==> src/rtl/irst_fetch_ctrl.sv <==
// Fetch PC controller with an in-field RAM self-test sweep.
// Functional mode advances/branches the PC; test mode alternates READ/WRITE sweeps over [irst_lo, irst_hi].
module irst_fetch_ctrl #(
    parameter int PC_WIDTH  = 8,
    parameter int OFF_WIDTH = 6,
    parameter int CNT_WIDTH = 6
) (
    input  logic                 clk,
    input  logic                 rst,
    input  logic                 fetch_en,
    input  logic                 branch_taken,
    input  logic [OFF_WIDTH-1:0] branch_offset,
    input  logic                 irst_start,
    input  logic [PC_WIDTH-2:0]  irst_lo,
    input  logic [PC_WIDTH-2:0]  irst_hi,
    input  logic [CNT_WIDTH-1:0] irst_passes,
    output logic [PC_WIDTH-1:0]  pc,
    output logic                 write_en,
    output logic                 irst_busy,
    output logic                 irst_done,
    output logic [CNT_WIDTH-1:0] pass_cnt,
    output logic [1:0]           state_dbg
);

    localparam int AW = PC_WIDTH - 1;

    typedef enum logic [1:0] {
        ST_FUNC  = 2'd0,
        ST_READ  = 2'd1,
        ST_WRITE = 2'd2,
        ST_DONE  = 2'd3
    } state_t;

    state_t               state_q, state_d;
    logic [PC_WIDTH-1:0]  pc_reg_q, pc_reg_d;
    logic [AW-1:0]        addr_q, addr_d;
    logic [CNT_WIDTH-1:0] pass_cnt_q, pass_cnt_d;

    logic [PC_WIDTH-1:0]  offset_ext;
    logic                 sweep_end;

    assign offset_ext = PC_WIDTH'($signed(branch_offset));
    // An inverted range (lo > hi) lands on lo with addr >= hi, so every advance ends the sweep.
    assign sweep_end  = (addr_q >= irst_hi);

    always_ff @(posedge clk) begin
        if (rst) begin
            state_q    <= ST_FUNC;
            pc_reg_q   <= '0;
            addr_q     <= '0;
            pass_cnt_q <= '0;
        end else begin
            state_q    <= state_d;
            pc_reg_q   <= pc_reg_d;
            addr_q     <= addr_d;
            pass_cnt_q <= pass_cnt_d;
        end
    end

    always_comb begin
        state_d    = state_q;
        pc_reg_d   = pc_reg_q;
        addr_d     = addr_q;
        pass_cnt_d = pass_cnt_q;
        case (state_q)
            ST_FUNC: begin
                if (irst_start) begin
                    state_d    = ST_READ;
                    addr_d     = irst_lo;
                    pass_cnt_d = '0;
                end else if (fetch_en) begin
                    if (branch_taken) pc_reg_d = pc_reg_q + offset_ext;
                    else              pc_reg_d = pc_reg_q + PC_WIDTH'(1);
                end
            end
            ST_READ, ST_WRITE: begin
                // Abort wins over any end-of-sweep decision in the same cycle.
                if (!irst_start) begin
                    state_d  = ST_FUNC;
                    pc_reg_d = '0;
                end else if (fetch_en) begin
                    if (!sweep_end) begin
                        addr_d = addr_q + AW'(1);
                    end else begin
                        addr_d = irst_lo;
                        if (state_q == ST_WRITE) begin
                            state_d = ST_READ;
                        end else if (pass_cnt_q < irst_passes) begin
                            state_d    = ST_WRITE;
                            pass_cnt_d = pass_cnt_q + CNT_WIDTH'(1);
                        end else begin
                            state_d = ST_DONE;
                        end
                    end
                end
            end
            ST_DONE: begin
                if (!irst_start) begin
                    state_d  = ST_FUNC;
                    pc_reg_d = '0;
                end
            end
            default: state_d = ST_FUNC;
        endcase
    end

    always_comb begin
        pc        = pc_reg_q;
        write_en  = 1'b0;
        irst_busy = 1'b0;
        irst_done = 1'b0;
        case (state_q)
            ST_READ: begin
                pc        = {1'b0, addr_q};
                irst_busy = 1'b1;
            end
            ST_WRITE: begin
                pc        = {1'b1, addr_q};
                write_en  = 1'b1;
                irst_busy = 1'b1;
            end
            ST_DONE: begin
                pc        = {1'b0, addr_q};
                irst_done = 1'b1;
            end
            default: pc = pc_reg_q;
        endcase
    end

    assign pass_cnt  = pass_cnt_q;
    assign state_dbg = state_q;

endmodule

==> config.mk <==
export PLATFORM = ihp-sg13g2
export DESIGN_NAME = irst_fetch_ctrl
export DESIGN_NICKNAME = d
export VERILOG_FILES = /design/src/rtl/irst_fetch_ctrl.sv
export SDC_FILE = /design/constraint.sdc
export NUM_CORES = 1
export LEC_CHECK = 0
export ABC_AREA = 1
export ABC_CLOCK_PERIOD_IN_PS = 1460
export BUFFER_PORTS_ARGS = -buffer_cell sg13g2_buf_1
export CORE_MARGIN = 20
export CORE_UTILIZATION = 55
export DETAILED_ROUTE_END_ITERATION = 12
export GPL_ROUTABILITY_DRIVEN = 0
export GPL_TIMING_DRIVEN = 0
export HOLD_SLACK_MARGIN = 0.02
export PLACE_DENSITY = 0.88
export RECOVER_POWER = 100
export SYNTH_ARGS = -nofsm -noshare
export SYNTH_HDL_FRONTEND = slang
export SYNTH_SLANG_ARGS = --single-unit
==> constraint.sdc <==
create_clock -name clk -period 1.46 [get_ports clk]
set_input_delay 0.073 -clock clk [delete_from_list [all_inputs] [get_ports clk]]
set_output_delay 0.073 -clock clk [all_outputs]
set_load 0.02 [all_outputs]
# After elaboration in Yosys (flattened, before gate mapping)
# Index checks and enable logic that the tools add are counted.
[totals]
regBits = 23
inputBits = 31
[classes]
n_eq_ne = 15
reduce_logical = 9
muxes = 29
n_lt_le_gt_ge = 2
addsub = 4
[ops]
columns = ["cell", "count"]
rows = [
  ["two-way mux 6 bit", 6],
  ["two-way mux 8 bit", 4],
  ["case mux 8 bit (2 select lines)", 2],
  ["two-way mux 7 bit", 4],
  ["case mux 7 bit (2 select lines)", 1],
  ["two-way mux 2 bit", 6],
  ["!= test 2 bit, second input constant", 6],
  ["case mux 6 bit (2 select lines)", 1],
  ["adder 8 x 1 -> 8 bit, second input constant", 1],
  ["adder 8 bit", 1],
  ["!= test 2 x 1 -> 1 bit, second input constant", 4],
  ["AND reduction 4 bit", 2],
  ["adder 7 x 1 -> 7 bit, second input constant", 1],
  [">= comparator 7 bit", 1],
  ["AND reduction 7 bit", 1],
  ["adder 6 x 1 -> 6 bit, second input constant", 1],
  ["< comparator 6 bit", 1],
  ["case mux 2 bit (3 select lines)", 1],
  ["== test 2 bit, second input constant", 2],
  ["two-way mux 1 bit", 4],
  ["OR reduction 2 bit", 2],
  ["!= test 3 x 2 -> 1 bit, second input constant", 1],
  ["!= test 3 bit, second input constant", 1],
  ["AND reduction 3 bit", 1],
  ["other kinds (4)", 4],
]

# Logic depth before layout (Yosys ltp)
# Gate-level depths: netlist (run 1).
[logic_depth]
word_depth = 7
depth_mapped = 17
ltp_nobuf = 17

# Worst setup path before layout (run 1)
# Ideal clock, no wire load.
[synth_timing]
kind = "reg2reg"
startpoint = "register state_q[0], in the netlist state_dbg[0]"
endpoint = "register pass_cnt_q[4], in the netlist pass_cnt[4]"
path_slack_ps = 219
stages_incl_launch_ff = 10
setup_time_ps = 118
required_ps = 1342
t_arrival_ps = 1124
synth_period_minus_slack_ps = 1241
n_path_buf = 1
cell_sequence = "dfrbpq_1 -> buf_4 -> nor2_2 -> inv_1 -> a21oi_1 -> and3_1 -> nand2_2 -> o21ai_1 -> nand2b_1 -> nor2b_1"
[synth_between]
elab_chain_cells = 4
word_cells_on_any_way = 13
[synth_rtl]
columns = ["element", "line", "text"]
rows = [
  ["from (decl)", "34", "state_t state_q, state_d;"],
  ["from (signal assigned)", "53", "state_q <= state_d;"],
  ["== test 2 bit / == test 2 x 1 -> 1 bit (equally long branches)", "65, 86", ""],
  ["OR reduction 2 bit (no line)", "--", ""],
  ["!= test 2 x 1 -> 1 bit (no line) (tied with other cells)", "--", ""],
  ["AND reduction 7 bit (no line)", "--", ""],
  ["to (signal assigned)", "56", "pass_cnt_q <= pass_cnt_d;"],
  ["to (decl)", "37", "logic [CNT_WIDTH-1:0] pass_cnt_q, pass_cnt_d;"],
]
# Parallel ways exist; a longest one is shown, timed or not.
# A chain may end at the register's enable or synchronous reset.

# Worst setup path after layout (run 1)
[layout_timing]
startpoint = "register addr_q[0]"
endpoint = "register pass_cnt_q[2], in the netlist pass_cnt[2]"
[layout_between]
elab_chain_cells = 3
[layout_rtl]
columns = ["element", "line", "text"]
rows = [
  ["from (decl)", "36", "logic [AW-1:0] addr_q, addr_d;"],
  ["from (signal assigned)", "55", "addr_q <= addr_d;"],
  [">= comparator 7 bit", "44", "assign sweep_end = (addr_q >= irst_hi);"],
  ["!= test 2 x 1 -> 1 bit (no line)", "--", ""],
  ["AND reduction 7 bit (no line)", "--", ""],
]
# No other way between the ends.

==> results.sh, run 1 <==
export IMPL_netlist_cell_type_count=29
export IMPL_die_area_sq_mm=0.0133
export IMPL_first_pass_iters=4
export IMPL_fin_skew_ns=0.00502
export IMPL_cp_num_buf_inv=3
export IMPL_synth_area_leaders="dfrbpq_1 36%, nand2_1 10%, a21oi_1 9.0%"
export IMPL_cts_tree="done"
export IMPL_cellLeakagePower_uw=0.106
export IMPL_cp_cell_sequence="inv_2 -> a22oi_1 -> o21ai_1 -> nand2_1 -> nand2_1 -> nand3_1 -> o21ai_1 -> nand2_2 -> nand2_2 -> o21ai_1 -> buf_2 -> buf_1 -> nor3_1"
export IMPL_synth_simple_area_share_pct=31.5
export IMPL_setup_violations=0
export IMPL_synthCells=254
export IMPL_vias=1857
export IMPL_switchingPower_uw=604
export IMPL_syn_to_final_growth_pct=24.2
export IMPL_grt_pass1_vias=1805
export IMPL_slew_headroom_pct=89.0
export IMPL_synth_top_area_share_pct=35.9
export IMPL_rrSetupSlack_ns=0.09
export IMPL_taps=0
export IMPL_synth_top_area_cell="dfrbpq_1"
export IMPL_fmax_mhz=732
export IMPL_dpl_cell_area_sq_mm=0.00368
export IMPL_vdd_drop_max_uv=5240
export IMPL_fin_crit_sh_pct=93.6
export IMPL_grt_usage_pct=6.85
export IMPL_min_to="addr_q[0]"
export IMPL_r2r_cells=13
export IMPL_die_h_microns=116
export IMPL_io_buffers=47
export IMPL_hp_class="in2reg"
export IMPL_grt_overflow=0
export IMPL_crit_top_cell="o21ai_1"
export IMPL_antenna_cells=0
export IMPL_critPathKind="reg2reg"
export IMPL_outcome="completed"
export IMPL_synth_xor_area_share_pct=2.78
export IMPL_layout_nets=383
export IMPL_ys_seq_area_share_pct=35.9
export IMPL_fp_row_count=19
export IMPL_reg2reg_to="pass_cnt[2]"
export IMPL_cts_root_buf="buf_4"
export IMPL_arrival_ns=1.43
export IMPL_hp_start="irst_lo[0]"
export IMPL_vias_per_cell=5.29
export IMPL_syn_area_sq_mm=0.00314
export IMPL_clock_sinks=23
export IMPL_wl_per_cell_microns=18.8
export IMPL_fin_area_sq_mm=0.00390
export IMPL_worst_pin_slew_ns=0.277
export IMPL_drc=0
export IMPL_hold_depth=3
export IMPL_clockBufferDepth=2
export IMPL_cp_max_fo=5
export IMPL_avgSynthCellArea_sq_um=12.3
export IMPL_fp_coreArea_sq_mm=0.00538
export IMPL_crit_family="simple AND/OR/NAND/NOR gates"
export IMPL_grt_max_degree=9
export IMPL_seqPwrFrac_pct=52.3
export IMPL_holdWs_ns=0.105
export IMPL_final_hold_violation_count=0
export IMPL_startpoint_type="flip-flop"
export IMPL_ant_nets=0
export IMPL_final_common_cell="buf_1"
export IMPL_power_frac_comb_pct=33.8
export IMPL_ys_warn_count=1
export IMPL_maxCapViolCount=0
export IMPL_finalCriticalPeriod_ns=1.37
export IMPL_synth_compound_area_share_pct=20.2
export IMPL_htree_levels=2
export IMPL_io_pins=50
export IMPL_finalMaxSlewViolations=0
export IMPL_cts_buffers=5
export IMPL_netSwitchingFraction_pct=31.0
export IMPL_wirelength_microns=6580
export IMPL_synth_comb_area_leader="simple AND/OR/NAND/NOR gates"
export IMPL_rr_startpoint="addr_q[0]"
export IMPL_start_util_pct=58.3
export IMPL_synth_seq_cells=23
export IMPL_power_frac_clock_pct=14.0
export IMPL_drtIter0Drc=102
export IMPL_postCtsHoldBufs=0
export IMPL_final_cell_mix="68 x buf_1, 45 x nand2_1, 33 x inv_1"
export IMPL_drv_fanout=0
export IMPL_p_int_uw=1350
export IMPL_crit_required_ns=1.53
export IMPL_critPathMaxStageDelay_ns=0.23
export IMPL_clk_pin_slew_ns=0.05
export IMPL_die_width_microns=116
export IMPL_cp_end_kind="flip-flop"
export IMPL_antenna_found_initial=0
export IMPL_grt_first_pass_wirelength_microns=10700
export IMPL_powerDensity_mw_per_mm2=500
export IMPL_layout_drive_gt1_share_pct=11.1
export IMPL_hpwl_microns=5400
export IMPL_cpMaxStageDelayCell="dfrbpq_1"
export IMPL_insertion_delay_ns=0.19
export IMPL_synthMuxAreaShare_pct=0
area by class of cell:
cell class	count	area, sq um
inverters	36	203
clock inverters	1	5.44
repair buffers	69	510
tie cells	23	167
flip-flops and latches	23	1130
clock buffers	5	72.6
multi-input cells	188	1720
fillers	290	1480
plain buffers	6	88.9
per-stage QoR:
stage,power [uW],setup slack (ns),setup TNS (ns),utilization [%],std cells
2_1_floorplan,1450,0.219,0,-,276
3_3_place_gp,1590,0.0312,0,67.6,323
4_1_cts,1910,0.0150,0,70.4,339
3_5_place_dp,1620,-0.0519,-0.237,68.4,329
5_1_grt,2070,-0.0334,-0.0706,72.4,351
6_report,1950,0.0932,0,72.4,351
metal layers:
metal / track usage (%) / share of wire, % / wire length (microns) / up-vias
Metal5: 0 / 0 / 0 / -
Metal4: 0 / 4.1 / 272 / 0
Metal3: 9.27 / 39 / 2550 / 51
Metal2: 19.5 / 57 / 3760 / 789
Metal1: - / - / - / 1017
cells in the mapped netlist (all sizes together):
| master | number |
|---|---|
| nand2b | 9 |
| xnor2 | 5 |
| and3 | 1 |
| tiehi | 1 |
| nand3b | 2 |
| nand3 | 14 |
| a22oi | 9 |
| a21o | 1 |
| nand2 | 57 |
| nor4 | 1 |
| buf | 6 |
| dfrbpq | 23 |
| a21oi | 32 |
| inv | 36 |
| o21ai | 25 |
| xor2 | 1 |
| nor2 | 16 |
| nor2b | 5 |
| and2 | 5 |
| nor3 | 5 |
repair_timing:
action | CTS | global route
resized for setup | 0 | 10
setup buffers | 4 | 12
cloned | 0 | 0
pin swaps | 2 | 7
endpoints found under the setup margin | 7 | 24
power groups by stage:
stage | Sequential, uW | Combinational [uW] | Clock (uW)
2_1_floorplan | 1030 | 419 | 0
3_3_place_gp | 1020 | 564 | 0
3_5_place_dp | 1030 | 594 | 0
4_1_cts | 1010 | 615 | 281
5_1_grt | 1030 | 738 | 302
6_report | 1020 | 658 | 272
registers in the layout, summed over array words and instances (netlist names):
signal / flops
state_dbg: 2
pass_cnt: 6
pc_reg_q: 8
addr_q: 7
worst register-to-register path, stage by stage, from the launching register on:
cell and delay (ns):
dfrbpq_1 0.23, inv_2 0.05, a22oi_1 0.07, o21ai_1 0.10, nand2_1 0.06, nand2_1 0.04
nand3_1 0.07, o21ai_1 0.09, nand2_2 0.13, nand2_2 0.08, o21ai_1 0.08, buf_2 0.11
buf_1 0.07, nor3_1 0.07
worst max path at each step:
| stage | start | end | slack (ns) | cells past startpoint |
|---|---|---|---|---|
| after global routing | state_dbg[0] | pass_cnt[4] | -0.03 | 11 |
| after floorplan | state_dbg[0] | pass_cnt[4] | 0.22 | 9 |
| after CTS | addr_q[2] | pass_cnt[5] | 0.01 | 12 |
| after detailed placement | state_dbg[0] | addr_q[4] | -0.05 | 12 |
| final | addr_q[0] | pass_cnt[2] | 0.09 | 13 |
| after global placement | addr_q[2] | pass_cnt[3] | 0.03 | 12 |
kinds of logic after synthesis:
| logic type | Yosys count |
|---|---|
| and+or+nand+nor | 115 |
| AOI/OAI and AO/OA | 67 |
| other | 1 |
| xor gates and xnor gates | 6 |
| DFF | 23 |
| buffers and inverters | 42 |
(Power assumes the default switching activity.)
==> inputs of run 2 (changes only) <==
--- a/config.mk
+++ b/config.mk
@@ -9,12 +9,15 @@
 export ABC_CLOCK_PERIOD_IN_PS = 1460
 export BUFFER_PORTS_ARGS = -buffer_cell sg13g2_buf_1
+export CELL_PAD_IN_SITES_DETAIL_PLACEMENT = 0
+export CELL_PAD_IN_SITES_GLOBAL_PLACEMENT = 1
 export CORE_MARGIN = 20
-export CORE_UTILIZATION = 55
+export CORE_UTILIZATION = 40
 export DETAILED_ROUTE_END_ITERATION = 12
 export GPL_ROUTABILITY_DRIVEN = 0
 export GPL_TIMING_DRIVEN = 0
 export HOLD_SLACK_MARGIN = 0.02
-export PLACE_DENSITY = 0.88
+export PLACE_DENSITY = 0.87
 export RECOVER_POWER = 100
+export SKIP_LAST_GASP = 1
 export SYNTH_ARGS = -nofsm -noshare
 export SYNTH_HDL_FRONTEND = slang
==> constraint.sdc (replaced) <==
create_clock -name clk -period 1.46 [get_ports clk]
set_input_delay 0.146 -clock clk [delete_from_list [all_inputs] [get_ports clk]]
set_output_delay 0.146 -clock clk [all_outputs]
set_load 0.02 [all_outputs]
==> run 2 against run 1 <==
Net effect: final area rose by 2.5%; power rose by 1.9%; hold slack improved by 0.048 ns; maximum frequency rose by 1.2%; largest cell class unchanged; first-iteration DRC count fell by 39%; sequential share of layout area fell by 0.58 points; via count fell by 0.27%.
==> results.sh, run 2 (same netlist as run 1, synthesis figures left out) <==
export IMPL_outcome="completed"
export IMPL_grt_first_pass_wirelength_microns=10600
export IMPL_syn_to_final_growth_pct=27.4
export IMPL_start_util_pct=42.7
export IMPL_wl_metal3_microns=2770
export IMPL_worst_pin_slew_ns=0.300
export IMPL_die_h_microns=129
export IMPL_first_pass_iters=4
export IMPL_final_hold_violation_count=0
export IMPL_drtIter0Drc=62
export IMPL_maxCapViolCount=0
export IMPL_grt_pass1_vias=1801
export IMPL_die_area_sq_mm=0.0165
export IMPL_rrSetupSlack_ns=0.11
export IMPL_dp_cells=329
export IMPL_taps=0
export IMPL_rsz0062_at_grt="true"
export IMPL_startpoint="addr_q[0]"
export IMPL_cellLeakagePower_uw=0.220
export IMPL_cp_max_fo=4
export IMPL_fin_crit_sh_pct=92.5
export IMPL_insertion_delay_ns=0.19
export IMPL_hold_depth=3
export IMPL_wl_per_cell_microns=19.0
export IMPL_arrival_ns=1.42
export IMPL_routed_wl_metal4_microns=131
export IMPL_setup_violations=0
export IMPL_finalMaxSlewViolations=0
export IMPL_die_width_microns=129
export IMPL_final_common_cell="buf_1"
export IMPL_fin_setup_tns_ns=0
export IMPL_layout_drive_gt1_share_pct=13.1
export IMPL_fp_row_count=22
export IMPL_final_cell_mix="78 x buf_1, 43 x nand2_1, 30 x a21oi_1"
export IMPL_io_pins=50
export IMPL_wirelength_microns=6860
export IMPL_fmax_mhz=741
export IMPL_drv_fanout=0
export IMPL_largest_register="pc_reg_q"
export IMPL_vias=1852
export IMPL_antenna_found_initial=0
export IMPL_largest_register_ffs=8
export IMPL_fp_coreArea_sq_mm=0.00734
export IMPL_r2r_cells=12
export IMPL_crit_required_ns=1.53
export IMPL_clockBufferDepth=2
export IMPL_cts_tree="done"
export IMPL_reg2reg_to="pass_cnt[5]"
export IMPL_grt_overflow=0
export IMPL_drc=0
export IMPL_cts_buffers=5
export IMPL_grt_usage_pct=5.70
export IMPL_hp_class="in2reg"
export IMPL_finalCriticalPeriod_ns=1.35
export IMPL_slew_headroom_pct=88.0
export IMPL_rr_startpoint="addr_q[0]"
export IMPL_vias_per_cell=5.14
export IMPL_postCtsHoldBufs=0
export IMPL_cts_root_buf="buf_4"
export IMPL_antenna_cells=0
export IMPL_cp_end_kind="flip-flop"
export IMPL_critPathCapture="pass_cnt[5]"
export IMPL_io_buffers=47
export IMPL_startpoint_type="flip-flop"
export IMPL_htree_levels=2
export IMPL_vdd_drop_max_uv=6740
export IMPL_stdcell_count=360
export IMPL_grt_max_degree=9
export IMPL_wl_metal2_microns=3950
export IMPL_fin_skew_ns=0.00206
export IMPL_layout_nets=392
export IMPL_clock_sinks=23
export IMPL_ant_nets=0
export IMPL_clk_pin_slew_ns=0.04
export IMPL_hpwl_microns=5440
export IMPL_powerDensity_mw_per_mm2=497
export IMPL_critPathKind="reg2reg"
-- run 2: what timing repair did --
action	in CTS	in global routing
setup buffers	3	22
resized for setup	0	20
pin swaps	2	10
endpoints found under the setup margin	17	25
-- run 2: metal layers --
metal	track usage [%]	up-vias	part of all wire, %
Metal4	0	0	1.9
Metal2	15.2	787	58
Metal5	0	-	0
Metal3	8.47	26	40
Metal1	-	1039	-
-- run 2: critical path, cell delays in order (launching register included) --
cell and delay [ns]:
dfrbpq_2 0.20, inv_2 0.04, a22oi_1 0.08, o21ai_1 0.08, nand2_1 0.05, nand2_1 0.05
nand3_1 0.04, o21ai_1 0.09, nand2_2 0.09, nand2_2 0.08, nor3_2 0.18, nand3_1 0.15
a21oi_1 0.09
-- run 2: report_power, final --
part           switching (uW)  internal (uW)
sequential               50.7            968
combinational             423            273
clock                     143            128
total                     616           1370
-- run 2: how the worst min path moves through the flow --
stage,start,end,slack (ns)
2_1_floorplan,irst_lo[0],addr_q[0],0.28
3_3_place_gp,pc_reg_q[7],pc_reg_q[7],0.30
3_5_place_dp,pc_reg_q[0],pc_reg_q[0],0.30
4_1_cts,irst_lo[0],addr_q[0],0.16
5_1_grt,irst_lo[0],addr_q[0],0.16
6_report,irst_lo[0],addr_q[0],0.15
-- run 2: cell type report --
type,instances,area [sq um]
Sequential cell,23,1140
Timing Repair Buffer,78,577
Tie cell,23,167
Clock buffer,5,72.6
Multi-Input combinational cell,188,1730
Inverter,36,218
Buffer,6,90.7
Clock inverter,1,5.44
Fill cell,471,3350
-- run 2: through the flow --
| stage | power, uW | setup slack, ns | hold WS (ns) | cell area, sq um | util (%) |
|---|---|---|---|---|---|
| floorplan | 1450 | 0.219 | 0.282 | 3290 | - |
| global placement | 1610 | -0.0321 | 0.300 | 3640 | 49.5 |
| detailed placement | 1630 | -0.118 | 0.304 | 3680 | 50.1 |
| CTS | 1910 | 0.00508 | 0.156 | 3780 | 51.5 |
| global route | 2110 | -0.0406 | 0.160 | 3990 | 54.4 |
| finish | 1990 | 0.110 | 0.153 | 3990 | 54.4 |
==> inputs of run 3 (changes only) <==
- ABC_CLOCK_PERIOD_IN_PS: 1460 -> 1150
- CORE_UTILIZATION: 40 -> 36
- PLACE_DENSITY: 0.87 -> 0.83
- clock period: 1.46 -> 1.15 ns (I/O delays scaled with it)
==> run 3 against run 2 <==
Net effect: the run now ends with negative setup slack unresolved; non-clock buffer count grew 43; global-route usage increased by 0.47 points; sequential share of layout area is 2.9 points lower; via count is 7.1% higher; setup slack got worse by 0.29 ns; hold slack lost 0.033 ns; combinational power rose by 62%; clock skew is 0.0027 ns higher; die area grew 7.6%; clock power is 42% higher; maximum frequency is 1.1% higher; sequential cell count did not move; largest cell class unchanged.
==> results.sh, run 3 (same netlist as run 1, synthesis figures left out) <==
export IMPL_outcome="finished, violations left"
export IMPL_violations="negative setup slack"
export IMPL_drtIter0Drc=95
export IMPL_worst_pin_slew_ns=0.196
export IMPL_cts_tree="done"
export IMPL_cts_buffers=5
export IMPL_fmax_mhz=749
export IMPL_hp_class="in2reg"
export IMPL_first_pass_iters=4
export IMPL_cts_root_buf="buf_4"
export IMPL_final_hold_violation_count=0
export IMPL_cp_end_kind="flip-flop"
export IMPL_setup_violations=19
export IMPL_clockBufferDepth=2
export IMPL_critPathKind="reg2reg"
export IMPL_wl_per_cell_microns=19.3
export IMPL_hpwl_microns=5520
export IMPL_io_pins=50
export IMPL_fin_skew_ns=0.00474
export IMPL_fin_crit_sh_pct=116
export IMPL_drv_fanout=0
export IMPL_fp_row_count=23
export IMPL_drc=0
export IMPL_antenna_cells=0
export IMPL_layout_drive_gt1_share_pct=20.5
export IMPL_maxCapViolCount=0
export IMPL_largest_register_ffs=8
export IMPL_die_h_microns=133
export IMPL_critPathMaxStageDelay_ns=0.20
export IMPL_antenna_found_initial=0
export IMPL_cp_max_fo=6
export IMPL_grt_usage_pct=6.17
export IMPL_vdd_drop_max_uv=7280
export IMPL_clock_sinks=23
export IMPL_die_area_sq_mm=0.0178
export IMPL_crit_required_ns=1.22
export IMPL_rsz0062_at_grt="true"
export IMPL_syn_to_final_growth_pct=43.3
export IMPL_clk_pin_slew_ns=0.05
export IMPL_grt_overflow=0
export IMPL_stdcell_count=405
export IMPL_layout_nets=435
export IMPL_layout_setup_ws_ns=-0.185
export IMPL_fp_coreArea_sq_mm=0.00810
export IMPL_grt_max_degree=9
export IMPL_die_width_microns=133
export IMPL_startpoint_type="flip-flop"
export IMPL_htree_levels=2
export IMPL_start_util_pct=38.7
export IMPL_powerDensity_mw_per_mm2=625
export IMPL_insertion_delay_ns=0.20
export IMPL_slew_headroom_pct=92.2
export IMPL_cellLeakagePower_uw=0.244
export IMPL_finalMaxSlewViolations=0
export IMPL_postCtsHoldBufs=0
export IMPL_cpMaxStageDelayCell="dfrbpq_2"
export IMPL_vias_per_cell=4.90
export IMPL_ant_nets=0
export IMPL_grt_first_pass_wirelength_microns=12200
export IMPL_wirelength_microns=7830
export IMPL_final_common_cell="buf_1"
export IMPL_utilization_pct=55.5
export IMPL_vias=1983
export IMPL_finalCriticalPeriod_ns=1.34
export IMPL_final_cell_mix="113 x buf_1, 38 x nand2_1, 30 x inv_1"
export IMPL_largest_register="pc_reg_q"
export IMPL_dp_cells=329
export IMPL_grt_pass1_vias=2081
export IMPL_taps=0
export IMPL_arrival_ns=1.41
export IMPL_io_buffers=47
export IMPL_cp_cell_sequence="inv_4 -> a22oi_1 -> o21ai_1 -> nand2_1 -> nand2_2 -> nand3_1 -> o21ai_1 -> nand2_2 -> nand2_2 -> o21ai_1 -> buf_2 -> buf_1 -> nor3_2"
-- run 3: cell types whose count changed in the layout (fill, tap and decap cells not counted), moves of 6 or more --
cell      change
buf_2         +8
a21oi_2       +6
dfrbpq_2      +6
buf_1        +35
a21oi_1       -6
dfrbpq_1      -6
-- run 3: what timing repair did --
| item | in CTS | in global routing |
|---|---|---|
| endpoints found under the setup margin | 29 | 30 |
| resized for setup | 29 | 22 |
| setup buffers | 54 | 23 |
| pin swaps | 23 | 19 |
-- run 3: layout make-up --
class	instances	area [sq um]
Fill cell	491	3600
Multi-Input combinational cell	188	1820
Sequential cell	23	1150
Timing Repair Buffer	122	953
Inverter	36	220
Tie cell	23	167
Buffer	5	92.5
Clock buffer	7	87.1
Clock inverter	1	5.44
-- run 3: report_power, final --
part           internal [uW]  switching (uW)  total [uW]
clock                    183             201         384
combinational            496             634        1130
sequential              1230            62.7        1300
-- run 3: through the flow --
stage / setup TNS (ns) / hold slack [ns] / power [uW] / cell area [sq um] / setup WS, ns
6_report: -2.25 / 0.120 / 2810 / 4490 / -0.185
5_1_grt: -4.37 / 0.132 / 2970 / 4490 / -0.291
4_1_cts: -1.82 / 0.116 / 2730 / 4310 / -0.168
3_5_place_dp: -4.46 / 0.301 / 2100 / 3710 / -0.373
3_3_place_gp: -3.20 / 0.300 / 2070 / 3670 / -0.343
2_1_floorplan: -0.0854 / 0.251 / 1870 / 3330 / -0.0424
-- run 3: critical path: cells and delay by family, from the launching register on --
kind	cells	cell delay, ns
AOI/OAI and AO/OA	4	0.32
buffers and inverters	3	0.24
DFF	1	0.20
and+or+nand+nor	6	0.44
-- run 3: final timing paths --
path	startpoint	end	slack, ns	cells past startpoint
worst max register to register	addr_q[1]	pass_cnt[2]	-0.19	13
worst min register to register	pc_reg_q[7]	pc_reg_q[7]	0.32	2
worst max-delay path	addr_q[1]	pass_cnt[2]	-0.19	13
worst min-delay path	irst_lo[0]	addr_q[0]	0.12	3
-- run 3: layer usage --
layer | global-route usage (%) | wire length [microns] | share of wire [%] | up-vias
Metal2 | 16.4 | 4660 | 60 | 842
Metal1 | - | - | - | 1127
Metal3 | 9.21 | 3120 | 40 | 14
Metal5 | 0 | 0 | 0 | -
Metal4 | 0 | 46 | 0.59 | 0
